==> src/rtl/sprite_drawer.sv <==
// ---------------------------------------------------------------------------
// sprite_drawer
//
// Responder side of the character move/draw handshake. A level-held drawBG or
// drawChar request (drawBG has priority) starts a job that streams a
// SPRITE_W x SPRITE_H block of pixels into the 320x240 VGA adapter. Pixels
// come from either the character ROM or the full-screen background ROM. On
// completion a one-cycle doneBG/doneChar pulse is returned. The FSM then
// waits for both requests to drop, so a held request cannot retrigger.
//
// Ports
//   clock, resetn              system clock, synchronous active-low reset
//   drawChar, drawBG           level-held job requests
//   xCoordinate, yCoordinate   sprite top-left corner (latched at job start)
//   doneChar, doneBG           one-cycle completion pulses
//   char_addr / char_data      character ROM port, data valid one cycle
//                              after the address
//   bg_addr / bg_data          background ROM port (y*320 + x), data valid
//                              one cycle after the address
//   vga_x, vga_y, vga_colour   pixel plot position and colour
//   vga_plot                   VGA write enable
//   busy                       high whenever the FSM is not idle
//
// Build option
//   SPRITE_TRANSPARENCY_EN     when defined, character pixels equal to
//                              TRANSPARENT_COLOUR are not plotted
// ---------------------------------------------------------------------------
module sprite_drawer #(
  parameter int                     SPRITE_W           = 8,
  parameter int                     SPRITE_H           = 8,
  parameter int                     COLOUR_BITS        = 9,
  parameter logic [COLOUR_BITS-1:0] TRANSPARENT_COLOUR = '0
) (
  input  logic                                    clock,
  input  logic                                    resetn,
  input  logic                                    drawChar,
  input  logic                                    drawBG,
  input  logic [8:0]                              xCoordinate,
  input  logic [7:0]                              yCoordinate,
  output logic                                    doneChar,
  output logic                                    doneBG,
  output logic [$clog2(SPRITE_W*SPRITE_H)-1:0]    char_addr,
  input  logic [COLOUR_BITS-1:0]                  char_data,
  output logic [16:0]                             bg_addr,
  input  logic [COLOUR_BITS-1:0]                  bg_data,
  output logic [8:0]                              vga_x,
  output logic [7:0]                              vga_y,
  output logic [COLOUR_BITS-1:0]                  vga_colour,
  output logic                                    vga_plot,
  output logic                                    busy
);

  localparam int CX_W     = $clog2(SPRITE_W);
  localparam int CY_W     = $clog2(SPRITE_H);
  localparam int SCREEN_W = 320;
  localparam int SCREEN_H = 240;

  localparam logic [CX_W-1:0] CX_LAST = CX_W'(SPRITE_W - 1);
  localparam logic [CY_W-1:0] CY_LAST = CY_W'(SPRITE_H - 1);

  typedef enum logic [2:0] {
    S_IDLE,
    S_LOAD,
    S_FETCH,
    S_DRAIN,
    S_DONE,
    S_RELEASE
  } state_t;

  state_t r_state;
  state_t w_next;

  // Job context, latched once per job.
  logic [8:0]      r_x0;
  logic [7:0]      r_y0;
  logic            r_job_bg;
  logic [CX_W-1:0] r_cx;
  logic [CY_W-1:0] r_cy;

  // Current pixel position, one bit wider than the screen coordinates so a
  // sprite hanging off the right/bottom edge never wraps back on screen.
  logic [9:0] w_px;
  logic [8:0] w_py;
  logic       w_on_screen;
  logic       w_last;
  logic       w_fetch;

  // Stage p0: registered together with the ROM address.
  logic       r_vld_p0;
  logic       r_in_p0;
  logic       r_bg_p0;
  logic [8:0] r_px_p0;
  logic [7:0] r_py_p0;

  // Stage p1: aligned with the ROM read data.
  logic       r_vld_p1;
  logic       r_in_p1;
  logic       r_bg_p1;
  logic [8:0] r_px_p1;
  logic [7:0] r_py_p1;

  logic                                 r_doneChar;
  logic                                 r_doneBG;
  logic [$clog2(SPRITE_W*SPRITE_H)-1:0] r_char_addr;
  logic [16:0]                          r_bg_addr;

  logic [COLOUR_BITS-1:0] w_src;
  logic                   w_key_match;
  logic                   w_key;

  function automatic logic f_on_screen(input logic [9:0] px, input logic [8:0] py);
    return (px < 10'(SCREEN_W)) && (py < 9'(SCREEN_H));
  endfunction

  // Linear background address; only used for on-screen pixels, where the
  // result always fits in 17 bits.
  function automatic logic [16:0] f_bg_addr(input logic [9:0] px, input logic [8:0] py);
    return 17'(py) * 17'(SCREEN_W) + 17'(px);
  endfunction

  // -------------------------------------------------------------------------
  // FSM state register
  // -------------------------------------------------------------------------
  always_ff @(posedge clock) begin
    if (!resetn) begin
      r_state <= S_IDLE;
    end else begin
      r_state <= w_next;
    end
  end

  always_comb begin
    w_next = r_state;
    case (r_state)
      S_IDLE: begin
        if (drawBG || drawChar) begin
          w_next = S_LOAD;
        end
      end
      S_LOAD:  w_next = S_FETCH;
      S_FETCH: begin
        if (w_last) begin
          w_next = S_DRAIN;
        end
      end
      S_DRAIN: w_next = S_DONE;
      S_DONE:  w_next = S_RELEASE;
      S_RELEASE: begin
        // Both requests must be low before another job can start.
        if (!drawBG && !drawChar) begin
          w_next = S_IDLE;
        end
      end
      default: w_next = S_IDLE;
    endcase
  end

  assign w_fetch     = (r_state == S_FETCH);
  assign w_last      = (r_cx == CX_LAST) && (r_cy == CY_LAST);
  assign w_px        = 10'(r_x0) + 10'(r_cx);
  assign w_py        = 9'(r_y0) + 9'(r_cy);
  assign w_on_screen = f_on_screen(w_px, w_py);

  // -------------------------------------------------------------------------
  // Job context and pixel walk (cx fastest)
  // -------------------------------------------------------------------------
  always_ff @(posedge clock) begin
    if (!resetn) begin
      r_x0     <= '0;
      r_y0     <= '0;
      r_job_bg <= 1'b0;
      r_cx     <= '0;
      r_cy     <= '0;
    end else begin
      if (r_state == S_LOAD) begin
        r_x0     <= xCoordinate;
        r_y0     <= yCoordinate;
        r_job_bg <= drawBG;
        r_cx     <= '0;
        r_cy     <= '0;
      end else if (w_fetch) begin
        if (r_cx == CX_LAST) begin
          r_cx <= '0;
          r_cy <= r_cy + 1'b1;
        end else begin
          r_cx <= r_cx + 1'b1;
        end
      end
    end
  end

  // -------------------------------------------------------------------------
  // Stage p0: ROM address issue
  // -------------------------------------------------------------------------
  always_ff @(posedge clock) begin
    if (!resetn) begin
      r_vld_p0    <= 1'b0;
      r_in_p0     <= 1'b0;
      r_bg_p0     <= 1'b0;
      r_px_p0     <= '0;
      r_py_p0     <= '0;
      r_char_addr <= '0;
      r_bg_addr   <= '0;
    end else begin
      r_vld_p0 <= w_fetch;
      r_in_p0  <= w_on_screen;
      r_bg_p0  <= r_job_bg;
      r_px_p0  <= w_px[8:0];
      r_py_p0  <= w_py[7:0];
      // Only the active job's ROM sees a live address; off-screen pixels and
      // non-fetch cycles park both addresses at 0.
      r_char_addr <= (w_fetch && !r_job_bg && w_on_screen) ? {r_cy, r_cx} : '0;
      r_bg_addr   <= (w_fetch &&  r_job_bg && w_on_screen) ? f_bg_addr(w_px, w_py) : '0;
    end
  end

  // -------------------------------------------------------------------------
  // Stage p1: aligned with ROM data, drives the VGA adapter
  // -------------------------------------------------------------------------
  always_ff @(posedge clock) begin
    if (!resetn) begin
      r_vld_p1 <= 1'b0;
      r_in_p1  <= 1'b0;
      r_bg_p1  <= 1'b0;
      r_px_p1  <= '0;
      r_py_p1  <= '0;
    end else begin
      r_vld_p1 <= r_vld_p0;
      r_in_p1  <= r_in_p0;
      r_bg_p1  <= r_bg_p0;
      r_px_p1  <= r_px_p0;
      r_py_p1  <= r_py_p0;
    end
  end

  // -------------------------------------------------------------------------
  // Completion pulses
  // -------------------------------------------------------------------------
  always_ff @(posedge clock) begin
    if (!resetn) begin
      r_doneChar <= 1'b0;
      r_doneBG   <= 1'b0;
    end else begin
      r_doneBG   <= (r_state == S_DONE) &&  r_job_bg;
      r_doneChar <= (r_state == S_DONE) && !r_job_bg;
    end
  end

  assign w_src       = r_bg_p1 ? bg_data : char_data;
  assign w_key_match = (char_data == TRANSPARENT_COLOUR);

`ifdef SPRITE_TRANSPARENCY_EN
  // Colour-keyed character pixels are dropped; background jobs are opaque.
  assign w_key = !r_bg_p1 && w_key_match;
`else
  // Every on-screen pixel is opaque; the key comparison has no effect.
  assign w_key = 1'b0 & w_key_match;
`endif

  assign vga_x      = r_px_p1;
  assign vga_y      = r_py_p1;
  assign vga_colour = r_vld_p1 ? w_src : '0;
  assign vga_plot   = r_vld_p1 && r_in_p1 && !w_key;
  assign char_addr  = r_char_addr;
  assign bg_addr    = r_bg_addr;
  assign doneChar   = r_doneChar;
  assign doneBG     = r_doneBG;
  assign busy       = (r_state != S_IDLE);

endmodule

==> config.mk <==
export PLATFORM = asap7
export DESIGN_NAME = sprite_drawer
export DESIGN_NICKNAME = d
export VERILOG_FILES = /design/src/rtl/sprite_drawer.sv
export SDC_FILE = /design/constraint.sdc
export NUM_CORES = 1
export LEC_CHECK = 0
export ABC_AREA = 1
export BUFFER_PORTS_ARGS = -buffer_cell BUFx2_ASAP7_75t_R
export CORE_UTILIZATION = 50
export CORNER = TC
export DETAILED_ROUTE_END_ITERATION = 12
export HOLD_SLACK_MARGIN = 10.0
export PLACE_DENSITY = 0.74
export RECOVER_POWER = 100
export SLEW_MARGIN = 40
export SYNTH_ARGS = -nofsm -noshare
export SYNTH_HDL_FRONTEND = slang
export SYNTH_SLANG_ARGS = --single-unit
==> constraint.sdc <==
# times in ps, capacitances in fF
create_clock -name clock -period 700 [get_ports clock]
set_clock_uncertainty 15 [all_clocks]
set_input_delay 35 -clock clock [delete_from_list [all_inputs] [get_ports clock]]
set_output_delay 35 -clock clock [all_outputs]
set_load 0.5 [all_outputs]
==> impl_metrics.env, run 1 <==
export IMPL_route_detailed_drc=0
export IMPL_ant_nets=0
export IMPL_grt_util_all_layers=0.0759
export IMPL_detail_route_first_pass_iterations=3
export IMPL_commonest_cells_after_routing_fill_and_taps_aside="BUFx2_ASAP7_75t_R, INVx1_ASAP7_75t_R, DFFHQNx1_ASAP7_75t_R"
export IMPL_worst_hold_path_endpoint="r_state[2]$_SDFFE_PN0P_"
export IMPL_clock_latency_ps=67
export IMPL_die_height_um=13.8
export IMPL_port_buffer_count=91
export IMPL_fin_crit_ps=566
export IMPL_synth_compound_area_frac=0.177
export IMPL_grt_use_m2=0.170
export IMPL_final_nets=729
export IMPL_slew_viol_final=0
export IMPL_reg2reg_from="r_cy[1]$_SDFFE_PP0P_"
export IMPL_grt_overflow_total=0
export IMPL_timing_final_crit_share=0.809
export IMPL_boundaryPins=92
export IMPL_clock_fmax_mhz=1770
export IMPL_final_setup_tns_ps=0
export IMPL_power_density_mw_per_mm2=6160
export IMPL_total_of_flip_flops_plus_latches_after_synthesis=92
export IMPL_drv_max_cap_violation_count=0
export IMPL_syn_to_final_growth_pct=19.3
export IMPL_die_w_um=13.8
export IMPL_number_of_global_route_vias_before_repair=4305
export IMPL_synth_area_leaders="DFFHQNx1_ASAP7_75t_R, NOR2x1_ASAP7_75t_R, OA21x2_ASAP7_75t_R"
export IMPL_synth_simple_area_share=0.267
export IMPL_antenna_cells=0
export IMPL_routed_wirelength_mm=1.14
export IMPL_cts_buffer_depth=2
export IMPL_post_synth_top_area_fraction=0.386
export IMPL_relative_slew_slack=0.459
export IMPL_critical_path_source="r_cy[1]$_SDFFE_PP0P_"
export IMPL_status="finished clean"
export IMPL_synthesis_nets=591
export IMPL_required_time_of_the_critical_path_ps=736
export IMPL_pin_count_of_the_biggest_net_entering_global_routing=29
export IMPL_die_area_um2=190
export IMPL_ys_async_sr_fraction=0
export IMPL_synth_flop_cell="DFFHQNx1_ASAP7_75t_R"
export IMPL_num_fill_cells=720
export IMPL_hpwl_um=919
export IMPL_destination_of_the_worst_register_to_register_timing_path="bg_addr[15]$_SDFF_PN0_"
export IMPL_synthCells=547
export IMPL_path_max_fanout=9
export IMPL_detail_route_wl_per_cell_um=1.47
export IMPL_fin_util=0.609
export IMPL_grt_first_pass_wirelength_mm=1.91
export IMPL_drive_gt1_frac=0.399
export IMPL_worst_setup_path_start_kind="flip-flop"
export IMPL_cts_num_sinks=92
export IMPL_critical_path_class="flip-flop to flip-flop"
export IMPL_finalHoldViolCount=0
export IMPL_routabilityCongestion=0.564
export IMPL_fp_coreArea_um2=136
export IMPL_xor_xnor_portion_of_the_synthesized_cell_area=0.0697
export IMPL_worst_endpoint_arrival_ps=602
export IMPL_critical_path_endpoint_type="flip-flop"
export IMPL_cts_htree_levels=3
export IMPL_ir_worst_vdd_mv=2.11
export IMPL_whs_path_depth=5
export IMPL_power_total_uw=510
export IMPL_cts_root_buffer="BUFx4_ASAP7_75t_R"
export IMPL_worst_setup_hold_path_clk_slew_ps=29
export IMPL_final_common_cell="BUFx2_ASAP7_75t_R"
export IMPL_holdCritStartpoint="drawChar"
export IMPL_finish_cell_count_without_fillers=776
export IMPL_post_synth_top_area_cell="DFFHQNx1_ASAP7_75t_R"
export IMPL_synthesis_area_per_instance_um2=0.127
export IMPL_globalRoute_busiestLayer="M2"
export IMPL_post_cts_repair_setup_buffers=0
export IMPL_finalSetupViolCount=0
export IMPL_holdCritPathClass="primary input to flip-flop"
export IMPL_tightestPinTransition_ps=173
export IMPL_adder_cell_share_of_the_synthesized_area=0.0147
export IMPL_cellLeakagePower_uw=0.0736
export IMPL_synth_yosys_seq_area_share=0.386
export IMPL_synth_lib_cells_used_distinct=34
export IMPL_regToRegSetupSlack_ps=134
export IMPL_reg2regPathDepth=13
export IMPL_synth_comb_area_leader="simple AND/OR/NAND/NOR gates"
export IMPL_placement_setup_worst_slack_ps=40.5
export IMPL_placed_instance_count=708
export IMPL_rows=43
export IMPL_start_util=0.510
export IMPL_setup_ws_ps=134
export IMPL_first_iter_violations=109
export IMPL_grt_m3_usage=0.149
export IMPL_tritoncts_clock_tree="built"
export IMPL_via_count=4503
export IMPL_synth_warnings=1
export IMPL_cts_buffers_inserted=9
export IMPL_grtUsagem4=0.0238
export IMPL_post_synth_design_cell_area_um2=69.4
export IMPL_post_drt_via_cell_ratio=5.80
export IMPL_setup_repair_after_global_routing_missed_its_margin="false"
state kept, by name (all words and copies together), names as in the netlist:
name / count
bg_addr: 17
r_px_p0: 9
r_x0: 9
vga_x: 9
r_py_p0: 8
r_y0: 8
vga_y: 8
char_addr: 6
r_cx: 3
r_cy: 3
r_state: 3
doneBG: 1
doneChar: 1
r_bg_p0: 1
r_bg_p1: 1
r_in_p0: 1
r_in_p1: 1
r_job_bg: 1
r_vld_p0: 1
r_vld_p1: 1
cell usage after synthesis (3+ instances only):
| cell type | instances |
|---|---|
| AND3x1_ASAP7_75t_R | 15 |
| NOR2x2_ASAP7_75t_R | 3 |
| NAND3x1_ASAP7_75t_R | 8 |
| AOI21x1_ASAP7_75t_R | 26 |
| XOR2x2_ASAP7_75t_R | 25 |
| OAI21x1_ASAP7_75t_R | 21 |
| NAND2x1_ASAP7_75t_R | 41 |
| FAx1_ASAP7_75t_R | 5 |
| BUFx2_ASAP7_75t_R | 13 |
| OR4x1_ASAP7_75t_R | 3 |
| INVx1_ASAP7_75t_R | 98 |
| NAND2x2_ASAP7_75t_R | 7 |
| NOR3x1_ASAP7_75t_R | 3 |
| DFFHQNx1_ASAP7_75t_R | 92 |
| NOR2x1_ASAP7_75t_R | 85 |
| AO21x1_ASAP7_75t_R | 4 |
| AND2x2_ASAP7_75t_R | 17 |
| XNOR2x2_ASAP7_75t_R | 3 |
| OA211x2_ASAP7_75t_R | 7 |
| OA21x2_ASAP7_75t_R | 51 |
metal layers:
layer | part of all wire | wire (µm) | vias to the layer above
M6 | 0 | 0 | 0
M5 | 0.031 | 35 | 0
M4 | 0.071 | 81 | 41
M1 | - | - | 1952
M3 | 0.48 | 545 | 192
M2 | 0.42 | 478 | 2318
M7 | 0 | 0 | -
how the worst max path moves through the flow:
stage,endpoint,slack (ps),cells after the start
after detailed placement,bg_addr[13]$_SDFF_PN0_,40,10
after global placement,bg_addr[13]$_SDFF_PN0_,62,10
after global routing,bg_addr[15]$_SDFF_PN0_,107,13
final,bg_addr[15]$_SDFF_PN0_,134,13
after CTS,bg_addr[15]$_SDFF_PN0_,39,11
after floorplan,bg_addr[13]$_SDFF_PN0_,121,11
cell families after synthesis:
kind of cell / count (synthesis)
xor+xnor: 30
buf+inv: 118
compound gates: 112
simple gates: 190
flops: 92
fa+ha+maj: 5
repair_timing:
item                      4_1_cts  5_1_grt
hold endpoints to repair       18        0
resized for setup               0        0
hold buffers                   50        0
worst max-delay path, cell delays in order, from the launching register on:
cell	delay (ps)
DFFHQNx1_ASAP7_75t_R	94
INVx1_ASAP7_75t_R	29
FAx1_ASAP7_75t_R	29
INVx1_ASAP7_75t_R	21
XOR2x2_ASAP7_75t_R	50
INVx1_ASAP7_75t_R	15
AOI21x1_ASAP7_75t_R	29
OR2x2_ASAP7_75t_R	31
FAx1_ASAP7_75t_R	107
NAND2x1_ASAP7_75t_R	53
NOR2x1_ASAP7_75t_R	27
NAND3x1_ASAP7_75t_R	22
OAI21x1_ASAP7_75t_R	14
AOI21x1_ASAP7_75t_R	12
through the flow:
stage,hold WS (ps),cell area (µm²)
finish,13.3,82.8
global route,9.38,82.8
CTS,10.0,83.2
detailed placement,33.8,77.4
global placement,33.9,77.0
floorplan,30.8,69.4
where the power goes:
| group | switching [µW] | internal (µW) | total, µW | leakage, µW |
|---|---|---|---|---|
| logic | 111 | 92.8 | 204 | 0.0508 |
| clock network | 56.0 | 41.9 | 97.9 | 0.00241 |
| registers | 17.9 | 191 | 208 | 0.0204 |
area by class of cell:
type	instances	area, µm²	area share
clock buffer	12	1.44	0.0174
sequential	92	26.8	0.324
multi-input combinational	337	36.4	0.440
timing repair buffer	145	10.6	0.128
inverter	100	4.37	0.0528
tap	86	2.51	0.0303
clock inverter	4	0.671	0.00810
No activity file was read; power rests on OpenSTA's default activity.
==> run 2: changes to the inputs <==
--- a/config.mk
+++ b/config.mk
@@ -11,7 +11,7 @@
 export CORNER = TC
 export DETAILED_ROUTE_END_ITERATION = 12
 export HOLD_SLACK_MARGIN = 10.0
-export PLACE_DENSITY = 0.74
+export PLACE_DENSITY = 0.76
 export RECOVER_POWER = 100
 export SLEW_MARGIN = 40
 export SYNTH_ARGS = -nofsm -noshare
==> constraint.sdc (replaced) <==
# times in ps, capacitances in fF
create_clock -name clock -period 460 [get_ports clock]
set_clock_uncertainty 15 [all_clocks]
set_input_delay 23 -clock clock [delete_from_list [all_inputs] [get_ports clock]]
set_output_delay 23 -clock clock [all_outputs]
set_load 0.5 [all_outputs]
==> run 2 against run 1 <==
Net effect:
- global-route usage rose by 0.46 points
- sequential share of layout area fell by 2.3 points
- fmax rose by 24%
- first-iteration DRC count fell by 46%
- wire length rose by 8.9%
- count of clock-buffer cells in the layout decreased by 1
- combinational power up 75%
- critical path depth increased by 5
- clock power is 65% higher
- critical endpoint is now bg_addr[14]$_SDFF_PN0_
- largest power group is now combinational logic
- highest routed layer unchanged
==> impl_metrics.env, run 2 (synthesis gave the netlist of run 1 again) <==
export IMPL_p_seq_frac=0.375
export IMPL_cts_buffers_inserted=9
export IMPL_commonest_cells_after_routing_fill_and_taps_aside="BUFx2_ASAP7_75t_R, INVx1_ASAP7_75t_R, DFFHQNx1_ASAP7_75t_R"
export IMPL_grt_first_pass_wirelength_mm=2.02
export IMPL_drive_gt1_frac=0.465
export IMPL_register_area_um2=26.8
export IMPL_finalHoldViolCount=0
export IMPL_slew_viol_final=0
export IMPL_wl_m3_um=609
export IMPL_clock_latency_ps=67
export IMPL_grt_util_all_layers=0.0804
export IMPL_power_switching_uw=297
export IMPL_critical_path_class="flip-flop to flip-flop"
export IMPL_boundaryPins=92
export IMPL_multi_input_area_um2=36.8
export IMPL_power_clock_fraction=0.195
export IMPL_route_detailed_drc=0
export IMPL_placed_instance_count=737
export IMPL_num_fill_cells=669
export IMPL_routabilityCongestion=0.557
export IMPL_die_height_um=13.8
export IMPL_relative_slew_slack=0.378
export IMPL_grt_overflow_total=0
export IMPL_detail_route_wl_per_cell_um=1.47
export IMPL_number_of_global_route_vias_before_repair=4570
export IMPL_wl_m4_um=107
export IMPL_worst_endpoint_arrival_ps=493
export IMPL_fin_crit_ps=455
export IMPL_setup_repair_after_global_routing_missed_its_margin="true"
export IMPL_antenna_cells=0
export IMPL_final_setup_tns_ps=0
export IMPL_status="finished clean"
export IMPL_die_area_um2=190
export IMPL_max_reg_flops=17
export IMPL_finalSetupViolCount=0
export IMPL_port_buffer_count=91
export IMPL_start_util=0.510
export IMPL_wl_m2_um=488
export IMPL_detail_route_first_pass_iterations=3
export IMPL_syn_to_final_growth_pct=28.5
export IMPL_hpwl_um=935
export IMPL_cts_htree_levels=3
export IMPL_routed_wirelength_mm=1.24
export IMPL_tightestPinTransition_ps=199
export IMPL_via_count=4874
export IMPL_cts_root_buffer="BUFx4_ASAP7_75t_R"
export IMPL_path_max_fanout=3
export IMPL_post_drt_via_cell_ratio=5.78
export IMPL_cts_buffer_depth=2
export IMPL_finish_cell_count_without_fillers=843
export IMPL_timing_final_crit_share=0.989
export IMPL_cts_num_sinks=92
export IMPL_power_density_mw_per_mm2=9330
export IMPL_final_common_cell="BUFx2_ASAP7_75t_R"
export IMPL_hold_slack_ps=13.1
export IMPL_worst_setup_path_start_kind="flip-flop"
export IMPL_clock_fmax_mhz=2200
export IMPL_pin_count_of_the_biggest_net_entering_global_routing=37
export IMPL_cellLeakagePower_uw=0.0850
export IMPL_critical_path_endpoint_type="flip-flop"
export IMPL_fin_util=0.656
export IMPL_power_frac_comb=0.430
export IMPL_power_total_uw=832
export IMPL_internal_power_uw=535
export IMPL_p_sw_frac=0.357
export IMPL_ir_worst_vdd_mv=3.23
export IMPL_final_nets=796
export IMPL_ant_nets=0
export IMPL_die_w_um=13.8
export IMPL_first_iter_violations=59
export IMPL_tritoncts_clock_tree="built"
export IMPL_drv_max_cap_violation_count=0
export IMPL_rows=43
export IMPL_fp_coreArea_um2=136
export IMPL_holdCritPathClass="primary input to flip-flop"
export IMPL_required_time_of_the_critical_path_ps=498
export IMPL_worst_setup_hold_path_clk_slew_ps=31
==> run 2: changes by cell type in the layout (fill, tap and decap cells not counted), sizes merged <==
cell | before | now
BUF | 157 | 223
INV | 103 | 104
==> run 2: final timing paths <==
check        depth (start not counted)                  start  slack, ps                     end
max                                 18   r_cx[0]$_SDFFE_PP0P_          5  bg_addr[14]$_SDFF_PN0_
min                                  5         yCoordinate[3]         13    r_y0[3]$_SDFFE_PN0P_
max reg2reg                         18   r_cx[0]$_SDFFE_PP0P_          5  bg_addr[14]$_SDFF_PN0_
min reg2reg                          1  r_px_p0[3]$_SDFF_PN0_         30     vga_x[3]$_SDFF_PN0_
==> run 2: power by group through the flow <==
stage	combinational, µW	sequential, µW	clock, µW
after global routing	374	314	171
after floorplan	270	321	0
after global placement	315	322	0
after CTS	343	312	164
after detailed placement	319	323	0
final	358	312	162
==> run 2: area by class of cell <==
type	instances	share of cell area
inverters	100	0.0499
well taps	86	0.0281
flip-flops and latches	92	0.301
clock inverters	5	0.00866
repair buffers	212	0.183
clock buffers	11	0.0175
multi-input cells	337	0.412
==> run 2: per-layer routing <==
metal  global-route usage  share of wire  vias up
M1                      -              -     2085
M2                  0.179           0.39     2533
M3                  0.160           0.49      215
M4                 0.0275          0.086       41
M5                 0.0255          0.028        0
M6                      0              0        0
M7                      0              0        -
==> run 2: worst max-delay path: stages (launching register included) <==
cell and delay, ps:
DFFHQNx1_ASAP7_75t_R 62, NOR2x1_ASAP7_75t_R 24, FAx1_ASAP7_75t_R 26, INVx1_ASAP7_75t_R 14, AO21x1_ASAP7_75t_R 19, AND3x1_ASAP7_75t_R 25
XOR2x2_ASAP7_75t_R 33, NAND2x2_ASAP7_75t_R 18, FAx1_ASAP7_75t_R 18, INVx1_ASAP7_75t_R 21, AND2x2_ASAP7_75t_R 26, INVx2_ASAP7_75t_R 7
OAI21x1_ASAP7_75t_R 8, OAI21x1_ASAP7_75t_R 18, BUFx6f_ASAP7_75t_R 23, NAND3x2_ASAP7_75t_R 17, NOR3x2_ASAP7_75t_R 22, XOR2x1_ASAP7_75t_R 32
NOR2x2_ASAP7_75t_R 12
==> run 2: what timing repair did <==
item | CTS | global route
setup buffers | 6 | 17
hold endpoints to repair | 28 | 2
resized for setup | 0 | 3
hold buffers | 65 | 2
pin swaps | 4 | 30
setup endpoints to repair | 6 | 6
==> run 2: per-stage QoR <==
| stage | setup slack (ps) | area (µm²) |
|---|---|---|
| 2_1_floorplan | -108 | 69.5 |
| 3_3_place_gp | -27.6 | 79.8 |
| 3_5_place_dp | -40.1 | 79.8 |
| 4_1_cts | 0.532 | 87.4 |
| 5_1_grt | -14.9 | 89.2 |
| 6_report | 5.06 | 89.2 |
==> run 3: changes to the inputs <==
--- a/config.mk
+++ b/config.mk
@@ -5,7 +5,6 @@
 export SDC_FILE = /design/constraint.sdc
 export NUM_CORES = 1
 export LEC_CHECK = 0
-export ABC_AREA = 1
 export BUFFER_PORTS_ARGS = -buffer_cell BUFx2_ASAP7_75t_R
 export CORE_UTILIZATION = 50
 export CORNER = TC
==> run 3 against run 2 <==
Net effect:
- the flow now finishes with violations (setup timing)
- wire length is 8.4% higher
- clock power barely moved
- non-clock buffer count increased by 8
- sequential share of layout area is 1.2 points lower
- first-iteration DRC count rose by 76%
- cell count up 3.1%
- area after synthesis grew 5.5%
- die area rose by 4.7%
- worst setup slack got worse by 73 ps
- combinational power is 49% lower
- via count grew 11%
- critical path type unchanged
- critical endpoint is now bg_addr[15]$_SDFF_PN0_
- largest cell class unchanged
- highest routed layer unchanged
==> impl_metrics.env, run 3 <==
export IMPL_synthTopCellsByCount="INVx1_ASAP7_75t_R, DFFHQNx1_ASAP7_75t_R, AND2x2_ASAP7_75t_R"
export IMPL_hpwl_mm=1.06
export IMPL_die_w_um=14.1
export IMPL_tritoncts_clock_tree="built"
export IMPL_power_clock_fraction=0.261
export IMPL_post_drt_via_cell_ratio=6.23
export IMPL_synthesis_area_per_instance_um2=0.128
export IMPL_relative_slew_slack=0.535
export IMPL_p_seq_frac=0.437
export IMPL_cts_buffer_depth=2
export IMPL_wl_m3_um=654
export IMPL_number_of_global_route_vias_before_repair=5109
export IMPL_synth_warnings=1
export IMPL_detail_route_wl_per_cell_um=1.55
export IMPL_slew_viol_final=0
export IMPL_regToRegSetupSlack_ps=-67
export IMPL_syn_to_final_growth_pct=26.9
export IMPL_finish_cell_count_without_fillers=869
export IMPL_worst_path_largest_cell_delay_ps=81
export IMPL_worst_endpoint_arrival_ps=566
export IMPL_placement_cell_area_um2=87.0
export IMPL_port_buffer_count=91
export IMPL_holdCritPathClass="primary input to flip-flop"
export IMPL_power_frac_comb=0.302
export IMPL_cts_htree_levels=3
export IMPL_post_synth_design_cell_area_um2=73.2
export IMPL_cts_num_sinks=92
export IMPL_synth_yosys_seq_area_share=0.366
export IMPL_worst_hold_path_endpoint="r_job_bg$_SDFFE_PN0P_"
export IMPL_synthCells=571
export IMPL_route_detailed_drc=0
export IMPL_wl_m4_um=129
export IMPL_synth_flop_cell="DFFHQNx1_ASAP7_75t_R"
export IMPL_die_area_um2=199
export IMPL_routed_wirelength_mm=1.35
export IMPL_worst_setup_path_start_kind="flip-flop"
export IMPL_post_synth_top_area_cell="DFFHQNx1_ASAP7_75t_R"
export IMPL_power_total_uw=609
export IMPL_grt_util_all_layers=0.0856
export IMPL_commonest_cells_after_routing_fill_and_taps_aside="BUFx2_ASAP7_75t_R, INVx1_ASAP7_75t_R, DFFHQNx1_ASAP7_75t_R"
export IMPL_cpMostUsedCell="OA21x2_ASAP7_75t_R"
export IMPL_power_switching_uw=178
export IMPL_wl_m2_um=521
export IMPL_required_time_of_the_critical_path_ps=498
export IMPL_final_common_cell="BUFx2_ASAP7_75t_R"
export IMPL_drive_gt1_frac=0.557
export IMPL_cts_buffers_inserted=9
export IMPL_grt_overflow_total=0
export IMPL_slowest_stage="DFFHQNx2_ASAP7_75t_R"
export IMPL_clock_latency_ps=67
export IMPL_fp_coreArea_um2=143
export IMPL_setup_repair_after_global_routing_missed_its_margin="true"
export IMPL_drv_max_cap_violation_count=0
export IMPL_synth_lib_cells_used_distinct=46
export IMPL_yosys_cell_count_top_type="INVx1_ASAP7_75t_R"
export IMPL_ant_nets=0
export IMPL_placement_setup_worst_slack_ps=-78.9
export IMPL_power_density_mw_per_mm2=6550
export IMPL_cellLeakagePower_uw=0.0936
export IMPL_ys_async_sr_fraction=0
export IMPL_ir_worst_vdd_mv=2.19
export IMPL_reg2regPathDepth=14
export IMPL_synthesis_nets=615
export IMPL_synth_area_leaders="DFFHQNx1_ASAP7_75t_R, AND2x2_ASAP7_75t_R, INVx1_ASAP7_75t_R"
export IMPL_first_iter_violations=104
export IMPL_critical_path_source="r_cy[0]$_SDFFE_PP0P_"
export IMPL_finalHoldViolCount=0
export IMPL_pin_count_of_the_biggest_net_entering_global_routing=46
export IMPL_p_sw_frac=0.292
export IMPL_cp_cell_instances="OR3x2 -> AOI211x1 -> BUFx3 -> XNOR2x2 -> XNOR2x2 -> FAx1 -> OA21x2 -> OA21x2 -> AND5x2 -> AOI211x1 -> OA21x2 -> XOR2x2 -> OR5x1 -> AOI21x1"
export IMPL_num_fill_cells=719
export IMPL_total_of_flip_flops_plus_latches_after_synthesis=92
export IMPL_rows=44
export IMPL_holdCritStartpoint="drawBG"
export IMPL_critical_path_class="flip-flop to flip-flop"
export IMPL_max_reg_flops=17
export IMPL_final_nets=820
export IMPL_via_count=5417
export IMPL_whs_path_depth=4
export IMPL_routabilityCongestion=0.583
export IMPL_internal_power_uw=431
export IMPL_hold_slack_ps=13.5
export IMPL_fin_crit_ps=527
export IMPL_grt_first_pass_wirelength_mm=2.23
export IMPL_start_util=0.512
export IMPL_clock_fmax_mhz=1900
export IMPL_reg2reg_from="r_cy[0]$_SDFFE_PP0P_"
export IMPL_fin_area_um2=93.0
export IMPL_die_height_um=14.1
export IMPL_antenna_cells=0
export IMPL_critical_path_endpoint_type="flip-flop"
export IMPL_destination_of_the_worst_register_to_register_timing_path="bg_addr[15]$_SDFF_PN0_"
export IMPL_setup_ws_ps=-67.5
export IMPL_violations_in_the_final_reports="setup timing"
export IMPL_finalSetupViolCount=6
export IMPL_placed_instance_count=801
export IMPL_worst_setup_hold_path_clk_slew_ps=28
export IMPL_post_synth_top_area_fraction=0.366
export IMPL_cts_root_buffer="BUFx4_ASAP7_75t_R"
export IMPL_tightestPinTransition_ps=149
export IMPL_timing_final_crit_share=1.15
export IMPL_path_max_fanout=6
export IMPL_boundaryPins=92
export IMPL_detail_route_first_pass_iterations=4
export IMPL_status="finished, violations left"
==> run 3: metal layers <==
layer  vias to the layer above  GRT usage  share of wire
M1                        2259          -              -
M2                        2827      0.185           0.39
M3                         280      0.177           0.49
M4                          51     0.0239          0.096
M5                           0     0.0289          0.029
M6                           0          0              0
M7                           -          0              0
==> run 3: worst max path at each step <==
| stage | slack, ps | endpoint | cells past startpoint |
|---|---|---|---|
| floorplan | -138 | bg_addr[15]$_SDFF_PN0_ | 13 |
| global placement | -70 | bg_addr[15]$_SDFF_PN0_ | 15 |
| detailed placement | -79 | bg_addr[15]$_SDFF_PN0_ | 15 |
| CTS | -67 | bg_addr[15]$_SDFF_PN0_ | 14 |
| global route | -79 | bg_addr[15]$_SDFF_PN0_ | 14 |
| finish | -67 | bg_addr[15]$_SDFF_PN0_ | 14 |
==> run 3: power by group through the flow <==
stage,registers [µW],logic (µW),clock network (µW)
finish,266,184,159
global route,267,192,168
CTS,266,184,161
detailed placement,277,174,0
global placement,276,172,0
floorplan,275,132,0
==> run 3: worst max-delay path, delay by kind of cell, from the launching register on <==
| kind | cells | cell delay (ps) |
|---|---|---|
| and+or+nand+nor | 3 | 129 |
| buffers and inverters | 1 | 23 |
| AOI/OAI and AO/OA | 6 | 136 |
| DFF | 1 | 81 |
| adders and majority gates | 1 | 29 |
| xor gates and xnor gates | 3 | 99 |
==> run 3: cell type report <==
class | count | area, µm² | area share
clock buffer | 12 | 1.63 | 0.0176
clock inverter | 4 | 0.437 | 0.00471
inverter | 99 | 4.39 | 0.0472
multi-input combinational | 354 | 39.8 | 0.429
sequential | 92 | 26.8 | 0.289
tap | 88 | 2.57 | 0.0276
timing repair buffer | 220 | 17.2 | 0.186
==> run 3: what timing repair did <==
item / CTS / global route
gates resized for setup: 2 / 1
hold buffers: 48 / 0
endpoints found under the setup margin: 5 / 6
pin swaps: 8 / 6
setup buffers: 3 / 1
hold endpoints to repair: 29 / 0
==> run 3: kinds of logic (layout without fill, tap and decap cells) <==
kind of cell | Yosys count | count (layout) | synth area share
AND/OR/NAND/NOR | 204 | 204 | 0.257
buffers and inverters | 125 | 335 | 0.0928
AO/OA/AOI/OAI | 95 | 95 | 0.164
flip-flops | 92 | 92 | 0.366
XOR/XNOR | 40 | 40 | 0.0882
adder cells (fa/ha/maj) | 15 | 15 | 0.0321
==> run 3: through the flow <==
step / util / TNS [ps]
5_1_grt: 0.650 / -331
6_report: 0.650 / -263
4_1_cts: 0.649 / -260
3_3_place_gp: 0.608 / -249
3_5_place_dp: 0.608 / -289
2_1_floorplan: - / -585
